### src/rtl/fifo_wr_arbiter.sv
// Round-robin write-port arbiter sharing one async_fifo write port among N_REQ requesters.
// Define FIFO_WR_ARB_FIXED_PRI_EN for fixed priority (lowest index wins) instead of round-robin.
module fifo_wr_arbiter #(
    parameter int unsigned N_REQ     = 4,
    parameter int unsigned D_WIDTH   = 8,
    parameter int unsigned MAX_BURST = 4
) (
    input  logic                       clk,
    input  logic                       reset_n,
    input  logic [N_REQ-1:0]           req_valid,
    input  logic [N_REQ*D_WIDTH-1:0]   req_data,
    input  logic [N_REQ-1:0]           req_last,
    output logic [N_REQ-1:0]           req_ready,
    input  logic                       fifo_full,
    output logic                       fifo_wr_en,
    output logic [D_WIDTH-1:0]         fifo_wr_data,
    output logic [$clog2(N_REQ)-1:0]   grant_id,
    output logic                       busy
);

    localparam int unsigned ID_W  = $clog2(N_REQ);
    localparam int unsigned CNT_W = 4;

    typedef enum logic {
        IDLE = 1'b0,
        XFER = 1'b1
    } state_e;

    state_e           state_q, state_d;
    logic [ID_W-1:0]  owner_q, owner_d;
    logic [CNT_W-1:0] beat_cnt_q, beat_cnt_d;
    logic [CNT_W-1:0] beat_nxt;
    logic [ID_W-1:0]  sel_idx;
    logic             sel_found;

    // State register
    always_ff @(posedge clk or negedge reset_n) begin
        if (!reset_n) begin
            state_q    <= IDLE;
            owner_q    <= ID_W'(N_REQ - 1);
            beat_cnt_q <= '0;
        end else begin
            state_q    <= state_d;
            owner_q    <= owner_d;
            beat_cnt_q <= beat_cnt_d;
        end
    end

    // Next owner selection; loops run so the preferred candidate is assigned last
    always_comb begin
        sel_found = |req_valid;
        sel_idx   = '0;
`ifdef FIFO_WR_ARB_FIXED_PRI_EN
        for (int i = int'(N_REQ) - 1; i >= 0; i--) begin
            if (req_valid[i]) sel_idx = ID_W'(i);
        end
`else
        for (int i = int'(N_REQ); i >= 1; i--) begin
            if (req_valid[(int'(owner_q) + i) % int'(N_REQ)])
                sel_idx = ID_W'((int'(owner_q) + i) % int'(N_REQ));
        end
`endif
    end

    assign beat_nxt = beat_cnt_q + CNT_W'(1);

    // Next-state logic
    always_comb begin
        state_d    = state_q;
        owner_d    = owner_q;
        beat_cnt_d = beat_cnt_q;
        case (state_q)
            IDLE: begin
                if (sel_found) begin
                    state_d    = XFER;
                    owner_d    = sel_idx;
                    beat_cnt_d = '0;
                end
            end
            XFER: begin
                if (fifo_wr_en) begin
                    beat_cnt_d = beat_nxt;
                    if (req_last[owner_q] || (beat_nxt == CNT_W'(MAX_BURST)))
                        state_d = IDLE;
                end
                // Dropping valid truncates the burst, even while the FIFO is full
                if (!req_valid[owner_q]) state_d = IDLE;
            end
            default: state_d = IDLE;
        endcase
    end

    // Combinational write path from the registered owner
    always_comb begin
        req_ready    = '0;
        fifo_wr_en   = 1'b0;
        fifo_wr_data = '0;
        if (state_q == XFER) begin
            req_ready[owner_q] = ~fifo_full;
            fifo_wr_en         = req_valid[owner_q] & ~fifo_full;
            fifo_wr_data       = req_data[int'(owner_q)*D_WIDTH +: D_WIDTH];
        end
    end

    assign busy     = (state_q == XFER);
    assign grant_id = owner_q;

endmodule

### config.mk
export PLATFORM = ihp-sg13g2
export DESIGN_NAME = fifo_wr_arbiter
export DESIGN_NICKNAME = d
export VERILOG_FILES = /design/src/rtl/fifo_wr_arbiter.sv
export SDC_FILE = /design/constraint.sdc
export NUM_CORES = 1
export LEC_CHECK = 0
export BUFFER_PORTS_ARGS = -buffer_cell sg13g2_buf_4
export CORE_UTILIZATION = 25
export DETAILED_ROUTE_END_ITERATION = 8
export PLACE_DENSITY = 0.54
export SLEW_MARGIN = 0
export SYNTH_ARGS = -nofsm -noshare
export SYNTH_HDL_FRONTEND = slang
export SYNTH_SLANG_ARGS = --single-unit
export TNS_END_PERCENT = 50
### constraint.sdc
create_clock -name clk -period 1.4 [get_ports clk]
set_input_delay 0.21 -clock clk [delete_from_list [all_inputs] [get_ports clk]]
set_output_delay 0.21 -clock clk [all_outputs]
set_load 0.005 [all_outputs]
==> results.md, run 1 <==
- The power density over the cells is 746 nW/µm².
- The post-synthesis cell area is 1480 µm².
- Dividing the synthesized area by the synthesized cell count gives 16.2 µm².
- The achievable clock frequency is 0.809 GHz.
- The number of CTS-inserted buffers is 3.
- The number of pins with negative max-slew slack in the final report is 0.
- For this run, the slowest stage of the critical path takes 0.27 ns.
- The number of hold buffers added after CTS is 0.
- Traced cell by cell, the critical path runs through buf_1 > mux4_1 > and2_1 > buf_4.
- The proportion of synthesized chip area in sequential cells is 23.2%.
- The startpoint identified for the worst register-to-register timing path is grant_id[0].
- The total power is 0.00174 W.
- The first routing iteration left 41 violations.
- The switching power is 0.000555 W.
- For this run the aggregate overflow at the end of global routing stands at 0.
- The area growth from synthesis to layout is 58.1%.
- The arrival time at the worst endpoint is 1.03 ns.
- For the worst-skew pair, the clock arrives at the later sink with an insertion delay of 0.16 ns.
- The fraction of power spent switching nets is 31.8%.
- Sequential cells account for 27.1% of the total power.
- The cell count after synthesis came out at 91.
- Counting I/O delays and the setup requirement, the final critical path takes 1.24 ns.
- The die span in y is 112 µm.
- During tapcell insertion the tool placed 0 well taps.
- The area of the die is 12500 µm².
- For this run, the number of Yosys warnings is 1.
- The overall global routing resource usage is 5.13%.
- The part of the cycle the worst path needs is 88.3%.
- The number of distinct standard cells referenced by the synthesized netlist is 24.
- Among all stages on the critical path, the largest delay is contributed by sg13g2_mux4_1.
- In the final timing run, aggregate negative setup slack is 0 ns.
- IR analysis of the VDD net gives a maximum drop of 5.49 mV.
- The commonest cells after synthesis are sg13g2_mux4_1 (11), sg13g2_and2_1 (10), sg13g2_o21ai_1 (10).
- The clock tree from TritonCTS is built.
- For this configuration, the core starts out at a cell density of 26.9%.
- The total inserted antenna cells is 0.
- Entering global routing, the biggest net connects 9 pins.
- The width of the die is 112 µm.
- The number of endpoints with negative hold slack in the final report is 0.
- The max-fanout violation count was 0.
- The most common cell in the synthesized netlist is sg13g2_mux4_1.
- After detailed routing, the average wire length per cell comes to 29.0 µm.
- The count of boundary I/O pins is 59.
- The first-pass GRT wire length is 6.90 mm.
- Setup repair after global routing left no endpoint under its margin.
- By startpoint and endpoint, the worst setup path is classified as reg -> out.
- The total internal power is 0.00119 W.
- The total non-filler cell area in the finished layout is 2340 µm².
- In this run, post-CTS repair resized a total of 0 instances.
- For the final database, setup skew stands at 0.00454 ns.
- The worst-case headroom to the max-slew limit is 92.3%.
- The launching instance or port of the critical path is grant_id[1].
- After detailed placement, the design holds a cell count of 152.
- The run finished with clean final reports.
- The worst setup path is captured at a primary output.
- The number of maximum-capacitance violations is 0.
- Port buffering added 58 buffers.
- Clock-pin slew was measured on the worst setup and hold paths at 0.04 ns.
- The cell accounting for the most synthesized area is sg13g2_mux4_1.
- The worst hold slack is 0.258 ns.
- The number of antenna violations at the first check in global routing was 0.
- The mean number of vias per cell is 5.75.
- Along the worst path, the maximum fanout reaches 5.
- The first detailed-routing pass took 4 iterations.
- The most common flop cell mapped by yosys is sg13g2_dfrbpq_1.
- The via count of the first global-routing pass is 942.
- Summing all placed instances gives a cell area of 2290 µm².
- In this run the worst hold path is classified as in -> async.
- STA classifies the critical path startpoint as a flop.
- The slew at the pin with the worst max-slew slack is 0.194 ns.
- Counting every sink on the clock net gives 7.
- The number of setup buffers added after CTS is 0.
- Summed over all cells, the static leakage comes to 215 nW.
- CTS placed an instance of sg13g2_buf_4 at the clock tree root.
- The placeable core region is 5480 µm².
- Setup violations remaining at the end of the flow were counted as 0.
- For this run, the post-layout net count is 200.
- The fraction of final layout cells sized beyond drive strength 1 is 42.3%.
- The CTS H-tree depth is 1.
- The logic gate share of total power is 65.4%.
- Routability-driven placement finished with a final weighted congestion of 0.566.
- The total routed wirelength is 4.52 mm.
- The number of synthesized register bits is 7.
- The vias after detailed routing is 897.
- After legalization and detailed placement, the total HPWL measured 4.00 mm.
- The number of nets with antenna violations after detailed routing is 0.
- The clock passes through at most 2 buffers.
- After detailed routing, the number of remaining DRC violations is 0.
- The clock share of power is 7.5%.
- In this run the biggest area consumer among cell types represents 28.4% of the synthesized area.
- After floorplanning, the core was divided into 19 placement rows.
- STA puts the critical path data required time at 1.19 ns.
- Yosys attributes the largest share of cell area to sg13g2_mux4_1 (28%), sg13g2_dfrbpq_1 (23%), sg13g2_and2_1 (6.1%), sg13g2_o21ai_1 (6.1%), sg13g2_buf_8 (4.8%).
- The total nets after synthesis is 134.
- For this run, the number of standard cells in the final layout without fillers is 156.
[final timing paths]
kind | end | slack [ns] | cells past startpoint
setup / recovery | fifo_wr_data[1] | 0.16 | 4
hold / removal | beat_cnt_q[0] | 0.26 | 1
setup reg to reg | grant_id[1] | 0.33 | 5
hold reg to reg | beat_cnt_q[3] | 0.31 | 2
max in group asynchronous | busy | 1.12 | 1
min in group clk | beat_cnt_q[3] | 0.31 | 2
[state kept, by name, indices dropped and copies added, names as in the netlist]
signal,cells
beat_cnt_q,4
grant_id,2
busy,1
[stage by stage]
step,util [%],worst slack [ns]
6_report,42.6,0.164
5_1_grt,42.6,0.0849
4_1_cts,42.6,0.144
3_5_place_dp,41.7,0.333
3_3_place_gp,41.7,0.353
2_1_floorplan,-,0.468
[routing by layer]
layer	global-route usage, %	vias to the layer above	routed length, µm
Metal1	-	481	-
Metal2	13.5	410	2500
Metal3	7.74	6	1980
Metal4	0	0	40
Metal5	0	-	0
[logic make-up (layout without fill, tap and decap cells)]
| group | after synthesis | in the layout | share of synthesized area (%) |
|---|---|---|---|
| simple gates | 40 | 40 | 24.1 |
| compound gates | 17 | 17 | 11.3 |
| mux | 13 | 13 | 30.8 |
| buf+inv | 13 | 78 | 9.58 |
| flops | 7 | 7 | 23.2 |
| xor+xnor | 1 | 1 | 0.983 |
[power groups by stage]
stage          Combinational [W]  Sequential (W)  Clock (W)
2_1_floorplan           0.000794        0.000437          0
3_3_place_gp             0.00116        0.000469          0
3_5_place_dp             0.00116        0.000475          0
4_1_cts                  0.00116        0.000475   0.000134
5_1_grt                  0.00124        0.000489   0.000144
6_report                 0.00114        0.000472   0.000131
[critical path: cells and delay by family (launching register included)]
family / cells / cell delay (ns)
simple gates: 1 / 0.08
mux: 1 / 0.27
buf+inv: 2 / 0.28
flops: 1 / 0.22
[placed cells by master, fill, tap and decap left out, types with 3 or more instances in the layout]
master and count:
sg13g2_dfrbpq_1 7, sg13g2_buf_1 8, sg13g2_a22oi_1 3, sg13g2_nor4_1 4, sg13g2_nor3_1 5, sg13g2_o21ai_1 10
sg13g2_and2_1 10, sg13g2_inv_1 6, sg13g2_mux4_1 11, sg13g2_nand2_1 6, sg13g2_buf_4 61, sg13g2_nor2_1 4
sg13g2_nand2b_1 5
[cell type report]
type | instances | area (µm²)
Inverter | 7 | 41.7
Sequential cell | 7 | 343
Clock inverter | 1 | 5.44
Timing Repair Buffer | 67 | 909
Fill cell | 346 | 3150
Multi-Input combinational cell | 71 | 992
Clock buffer | 3 | 43.5
(Power assumes the default switching activity.)
==> run 2, diff against run 1 <==
--- a/config.mk
+++ b/config.mk
@@ -9,6 +9,7 @@
 export CORE_UTILIZATION = 25
 export DETAILED_ROUTE_END_ITERATION = 8
 export PLACE_DENSITY = 0.54
+export SETUP_SLACK_MARGIN = 0.3
 export SLEW_MARGIN = 0
 export SYNTH_ARGS = -nofsm -noshare
 export SYNTH_HDL_FRONTEND = slang
==> run 2 against run 1 <==
Effect of this change:
- sequential power increased by 3%
- setup slack improved by 0.13 ns
- fmax increased by 12%
- clock-buffer cell count unchanged
- largest power group unchanged
==> results.md, run 2 (synthesis results as in run 1) <==
- The number of endpoints with negative hold slack in the final report is 0.
- TritonCTS built the clock tree.
- The register with the most flip-flops in the layout has 4 of them.
- The cell with the largest stage delay on the worst path is sg13g2_dfrbpq_2.
- The via count of the first global-routing pass is 942.
- After floorplanning, the core was divided into 19 placement rows.
- For this design, the sink count on the clock tree is 7.
- The overall global routing resource usage is 5.13%.
- In this design, the stage delay of the slowest critical-path cell is 0.23 ns.
- Setup repair after global routing could not meet its margin everywhere.
- The worst setup path category is reg -> out.
- The worst setup skew after layout is 0.00542 ns.
- After layout, the minimum clock period comes to 1.10 ns.
- Dividing the detail-routed via count by the number of cells gives 5.73.
- In the layout the commonest cells are sg13g2_buf_4 (62), sg13g2_mux4_1 (11), sg13g2_and2_1 (10), sg13g2_o21ai_1 (10).
- At the worst endpoint, the arrival time is 0.89 ns.
- The part of the cycle the worst path needs is 78.9%.
- The number of CTS-inserted buffers is 3.
- STA puts the critical path data required time at 1.19 ns.
- The die covers 12500 µm².
- After the last flow step, the layout net total stands at 201.
- The routed length per placed instance is 29.0 µm.
- The register cell area after layout is 347 µm².
- Entering global routing, the biggest net connects 9 pins.
- The max-fanout violation count was 0.
- Adding up every negative setup slack in the final design gives 0 ns.
- For this run the aggregate overflow at the end of global routing stands at 0.
- The clock edge transition at the registers on the reported setup and hold paths is 0.04 ns.
- The worst reg-to-reg path cell count is 5.
- The total half-perimeter wirelength after legalization and detailed placement is 4.00 mm.
- Fill cells in the final layout number 340.
- The leakage component of the power is 212 nW.
- The slew at the pin with the worst max-slew slack is 0.188 ns.
- The longest clock path from root to sink contains 2 buffers.
- IR analysis of the VDD net gives a maximum drop of 5.75 mV.
- The count of nets left with antenna violations once routing finished came out at 0.
- The slack of the worst reg-to-reg path is 0.43 ns.
- Based on the critical path, the design can be clocked at up to 0.905 GHz.
- The final-report setup violation count is 0.
- The count of buffers added on input and output ports is 58.
- The worst hold slack is 0.255 ns.
- The power density over the cells is 763 nW/µm².
- The path class of the tightest hold or removal check is in -> async.
- The vias after detailed routing is 900.
- The tree is rooted in a sg13g2_buf_4.
- The remaining design rule violation count is 0.
- The largest fanout of any net on the critical path is 6.
- The repair_antennas step left the layout with diodes totalling 0.
- The worst setup path is launched from a flop.
- Leaving out fill and tap cells, the most frequent cell in the layout is sg13g2_buf_4.
- For the worst-skew pair, the clock arrives at the later sink with an insertion delay of 0.17 ns.
- In this run the horizontal extent of the chip is 112 µm.
- The starting utilization of the core area is 26.9%.
- The worst-case headroom to the max-slew limit is 92.5%.
- The first TritonRoute pass finished after 4 iterations.
- The CTS H-tree depth is 1.
- The die is 112 µm tall.
- After floorplanning, the core was sized to cover 5480 µm².
- The number of antenna violations at the first check in global routing is 0.
- The multi-input logic area is 1010 µm².
- The startpoint of the worst register-to-register path is grant_id[0].
- After the first detailed-routing iteration, the DRC count stood at 37.
- The first-pass GRT wire length is 6.94 mm.
- The flow ran to the end, and the final reports show no timing, DRC or antenna violations.
- beat_cnt_q holds more flip-flops than any other register.
- The fraction of final layout cells sized beyond drive strength 1 is 48.4%.
- The tool flagged a number of max-cap violations equal to 0.
- STA classifies the critical path endpoint as a primary output.
- The critical path goes through buf_8 > mux4_1 > and2_1 > buf_4.
- The count of boundary I/O pins is 59.
- The total routed wirelength is 4.55 mm.
- The flow inserted 0 tap cells.
- Relative to the synthesized area, the layout overhead comes to 62.9%.
- The number of hold buffers added after CTS is 0.
- The worst register-to-register path ends at grant_id[1].
- The number of pins with negative max-slew slack in the final report is 0.
- The weighted congestion at the end of routability-driven global placement is 0.566.
-- run 2: how the worst max path moves through the flow --
stage	start	slack [ns]	to	cells past startpoint
CTS	grant_id[1]	0.29	fifo_wr_data[2]	4
floorplan	grant_id[1]	0.47	fifo_wr_data[0]	4
finish	grant_id[1]	0.30	fifo_wr_data[2]	4
detailed placement	grant_id[1]	0.33	fifo_wr_data[1]	4
global placement	grant_id[1]	0.35	busy	5
global route	busy	0.25	req_ready[1]	3
-- run 2: final cells by class --
class / count / share of cell area (%)
clock buffers: 3 / 1.81
clock inverters: 1 / 0.226
inverters: 7 / 1.73
multi-input cells: 71 / 41.9
flip-flops and latches: 7 / 14.4
repair buffers: 68 / 40.0
-- run 2: repair_timing --
item / in CTS / in global routing
gates resized for setup: 12 / 3
pin swaps: 0 / 0
cloned: 0 / 0
setup buffers: 1 / 0
setup endpoints to repair: 11 / 14
-- run 2: where the power goes --
group / switching, W / total (W) / internal, W
Sequential: 0.0000874 / 0.000487 / 0.000400
Combinational: 0.000440 / 0.00122 / 0.000776
Clock: 0.0000519 / 0.000133 / 0.0000804
Total: 0.000579 / 0.00184 / 0.00126
-- run 2: layer usage --
metal   GRT usage, %  routed length, µm  vias up
Metal5             0                  0        -
Metal2          13.5               2520      416
Metal1             -                  -      482
Metal3          7.74               2000        2
Metal4             0                 31        0
-- run 2: per-stage QoR --
step	cells	utilization [%]	worst slack, ns	cell area (µm²)	total power [W]
CTS	157	43.6	0.295	2390	0.00184
detailed placement	152	41.7	0.333	2290	0.00163
global route	157	43.9	0.248	2410	0.00196
floorplan	91	-	0.468	1480	0.00123
finish	157	43.9	0.295	2410	0.00184
global placement	152	41.7	0.353	2290	0.00163
-- run 2: worst max-delay path, delay by kind of cell (launching register included) --
family,cells,cell delay (ns)
DFF,1,0.23
buffers and inverters,2,0.18
muxes,1,0.22
and+or+nand+nor,1,0.08
==> run 3, diff against run 2 <==
==> constraint.sdc (replaced) <==
create_clock -name clk -period 1.1 [get_ports clk]
set_input_delay 0.165 -clock clk [delete_from_list [all_inputs] [get_ports clk]]
set_output_delay 0.165 -clock clk [all_outputs]
set_load 0.005 [all_outputs]
==> run 3 against run 2 <==
Effect of this change:
- non-clock buffer count grew 14
- clock-buffer cell count is the same
- total power increased by 38%
- first-iteration DRC count increased by 120%
==> results.md, run 3 (synthesis results as in run 1) <==
- The clock tree from TritonCTS is built.
- The multi-input logic area is 1040 µm².
- For this configuration, the core starts out at a cell density of 26.9%.
- The remaining design rule violation count is 0.
- The largest net degree at the start of global routing is 9.
- The width of the die is 112 µm.
- The share of total power dissipated in sequential elements is 23.9%.
- The count of boundary I/O pins is 59.
- The number of nets with antenna violations after detailed routing is 0.
- Traced cell by cell, the critical path runs through buf_16 > mux4_1 > and2_1 > buf_4.
- The worst-case vdd ir drop is 3.76 mV.
- The number of endpoints with negative hold slack in the final report is 0.
- The latest clock arrival within the worst-skew pair is 0.16 ns.
- The Metal2 wire length is 3.10 mm.
- The internal power of the cells totals 0.00174 W.
- The via count of the first global-routing pass is 990.
- After the first detailed-routing iteration, the DRC count stood at 82.
- For the pin with the worst max-slew slack, the measured transition is 0.190 ns.
- The number of antenna diodes in the final layout is 0.
- The number of maximum-capacitance violations is 0.
- Combinational logic is responsible for 69.7% of the overall power.
- The floorplan step defined a die boundary enclosing 12500 µm².
- The category of the worst setup path launch point is a flop.
- The root buffer cell chosen for the clock tree is sg13g2_buf_4.
- In the finished design, the share of the clock period the worst path needs comes to 93.5%.
- The placeable core region is 5480 µm².
- The detailed router placed 911 vias in this run.
- The number of pins with negative max-slew slack in the final report is 0.
- The max-fanout violation count is 0.
- The number of tap instances is 0.
- The clock network is responsible for 6.4% of the overall power.
- The post-route worst setup slack is 0.0714 ns.
- The leakage component of the power is 202 nW.
- beat_cnt_q holds more flip-flops than any other register.
- In this run the number of H-tree levels came out at 1.
- Setup repair after global routing could not meet its margin everywhere.
- Dividing the detail-routed wire length by the instance count gives 27.3 µm.
- The weighted congestion at the end of routability-driven global placement is 0.492.
- The run finished with clean final reports.
- The number of antenna violations at the first check in global routing is 0.
- Measured along the y axis, the die boundary spans 112 µm.
- Summed over all layers, the routed wires come to 4.67 mm.
- The final-report setup violation count is 0.
- The clock arrives with 0.00141 ns of skew.
- In this run, CTS created clock tree buffers numbering 3.
- The final critical delay including setup and external delays is 1.03 ns.
- The number of flip-flops in the largest register is 4.
- Leaving out fill and tap cells, the most frequent cells in the layout are sg13g2_buf_4 (60), sg13g2_buf_1 (16), sg13g2_mux4_1 (11).
- The maximum count of clock buffers along a single path is 2.
- Of the cells placed in the final design, the portion with a size suffix greater than 1 is 49.1%.
- The clock edge transition at the registers on the reported setup and hold paths is 0.03 ns.
- The largest fanout of any net on the critical path is 8.
- For this design the ratio of total power to cell area is 980 nW/µm².
- Net switching is 31.3% of the power.
- Hold repair after CTS inserted 0 buffers.
- Global routing finished with a remaining overflow of 0.
- The Metal4 layer wire length in the routed design is 63 µm.
- The critical path is of the reg -> out type.
- Fill cells in the final layout number 344.
- The nature of the critical path endpoint is a primary output.
- CTS saw 7 sinks.
- Detailed routing placed a total of 1.50 mm of wire on Metal3.
- The sequential cells in the finished layout cover a total of 348 µm².
- The worst-case headroom to the max-slew limit is 92.4%.
- For this run, the slowest stage of the critical path takes 0.22 ns.
- In the final design database the tool counted 215 nets.
- The worst setup slack before clock tree synthesis is 0.0208 ns.
- Adding up every negative setup slack in the final design gives 0 ns.
- At the worst endpoint, the arrival time is 0.86 ns.
- Dividing the detail-routed via count by the number of cells gives 5.33.
- The first detailed-routing pass ran for 4 iterations.
- The cell with the largest stage delay on the worst path is sg13g2_dfrbpq_2.
- The most frequent standard cell in the layout excluding fill and tap cells is sg13g2_buf_4.
- The design draws 0.00254 W.
- The count of buffers added on input and output ports is 58.
- The first-pass GRT wire length is 6.98 mm.
- The overall global routing resource usage is 5.10%.
- The cell row count is 19.
- The worst min-delay path category is in -> async.
- After legalization and detailed placement, the total HPWL measured 4.03 mm.
- The required time reported for the critical path endpoint is 0.94 ns.
- Summed over all nets, the switching power comes to 0.000794 W.
- The area growth from synthesis to layout is 75.4%.
- Derived from the worst setup path, the maximum achievable clock frequency is 0.972 GHz.
-- run 3: cell types whose count changed in the layout (fill, tap and decap cells not counted), sizes merged --
| cell | delta |
|---|---|
| buf | +14 |
-- run 3: what timing repair did --
item,CTS,global route
pin swaps,2,4
resized for setup,14,7
setup endpoints to repair,22,22
setup buffers,11,3
-- run 3: power by group through the flow --
| stage | Clock [W] | Combinational [W] | Sequential, W |
|---|---|---|---|
| 2_1_floorplan | 0 | 0.00103 | 0.000556 |
| 3_3_place_gp | 0 | 0.00149 | 0.000614 |
| 3_5_place_dp | 0 | 0.00149 | 0.000620 |
| 4_1_cts | 0.000167 | 0.00173 | 0.000603 |
| 5_1_grt | 0.000179 | 0.00191 | 0.000620 |
| 6_report | 0.000163 | 0.00177 | 0.000607 |
-- run 3: area by class of cell --
cell class,count,area share [%]
repair buffers,82,42.6
multi-input cells,71,40.1
flip-flops and latches,7,13.4
clock buffers,3,1.68
inverters,7,1.89
clock inverters,1,0.210
-- run 3: final timing paths --
path | from | to | slack [ns] | cells past startpoint
min | reset_n | busy | 0.22 | 1
max in group asynchronous | reset_n | beat_cnt_q[0] | 0.86 | 1
max reg2reg | grant_id[0] | beat_cnt_q[3] | 0.08 | 8
min in group clk | req_valid[3] | grant_id[0] | 0.27 | 3
min reg2reg | beat_cnt_q[3] | beat_cnt_q[3] | 0.33 | 2
max | grant_id[1] | fifo_wr_data[0] | 0.07 | 4
-- run 3: layer usage --
layer	GRT usage, %	share of wire [%]	up-vias
Metal4	0	1.3	0
Metal1	-	-	508
Metal3	6.49	32	11
Metal5	0	0	-
Metal2	15.0	66	392
-- run 3: critical path, delay by kind of cell (launching register included) --
family                 cells  cell delay (ns)
flip-flops                 1             0.22
buffers and inverters      2             0.17
multiplexers               1             0.22
AND/OR/NAND/NOR            1             0.08
-- run 3: metrics by stage --
stage	cell area, µm²	instances	util (%)	hold WS, ns
2_1_floorplan	1490	91	-	0.262
3_3_place_gp	2320	153	42.3	0.313
4_1_cts	2540	168	46.4	0.215
6_report	2590	171	47.3	0.215
5_1_grt	2590	171	47.3	0.215
3_5_place_dp	2320	153	42.3	0.321
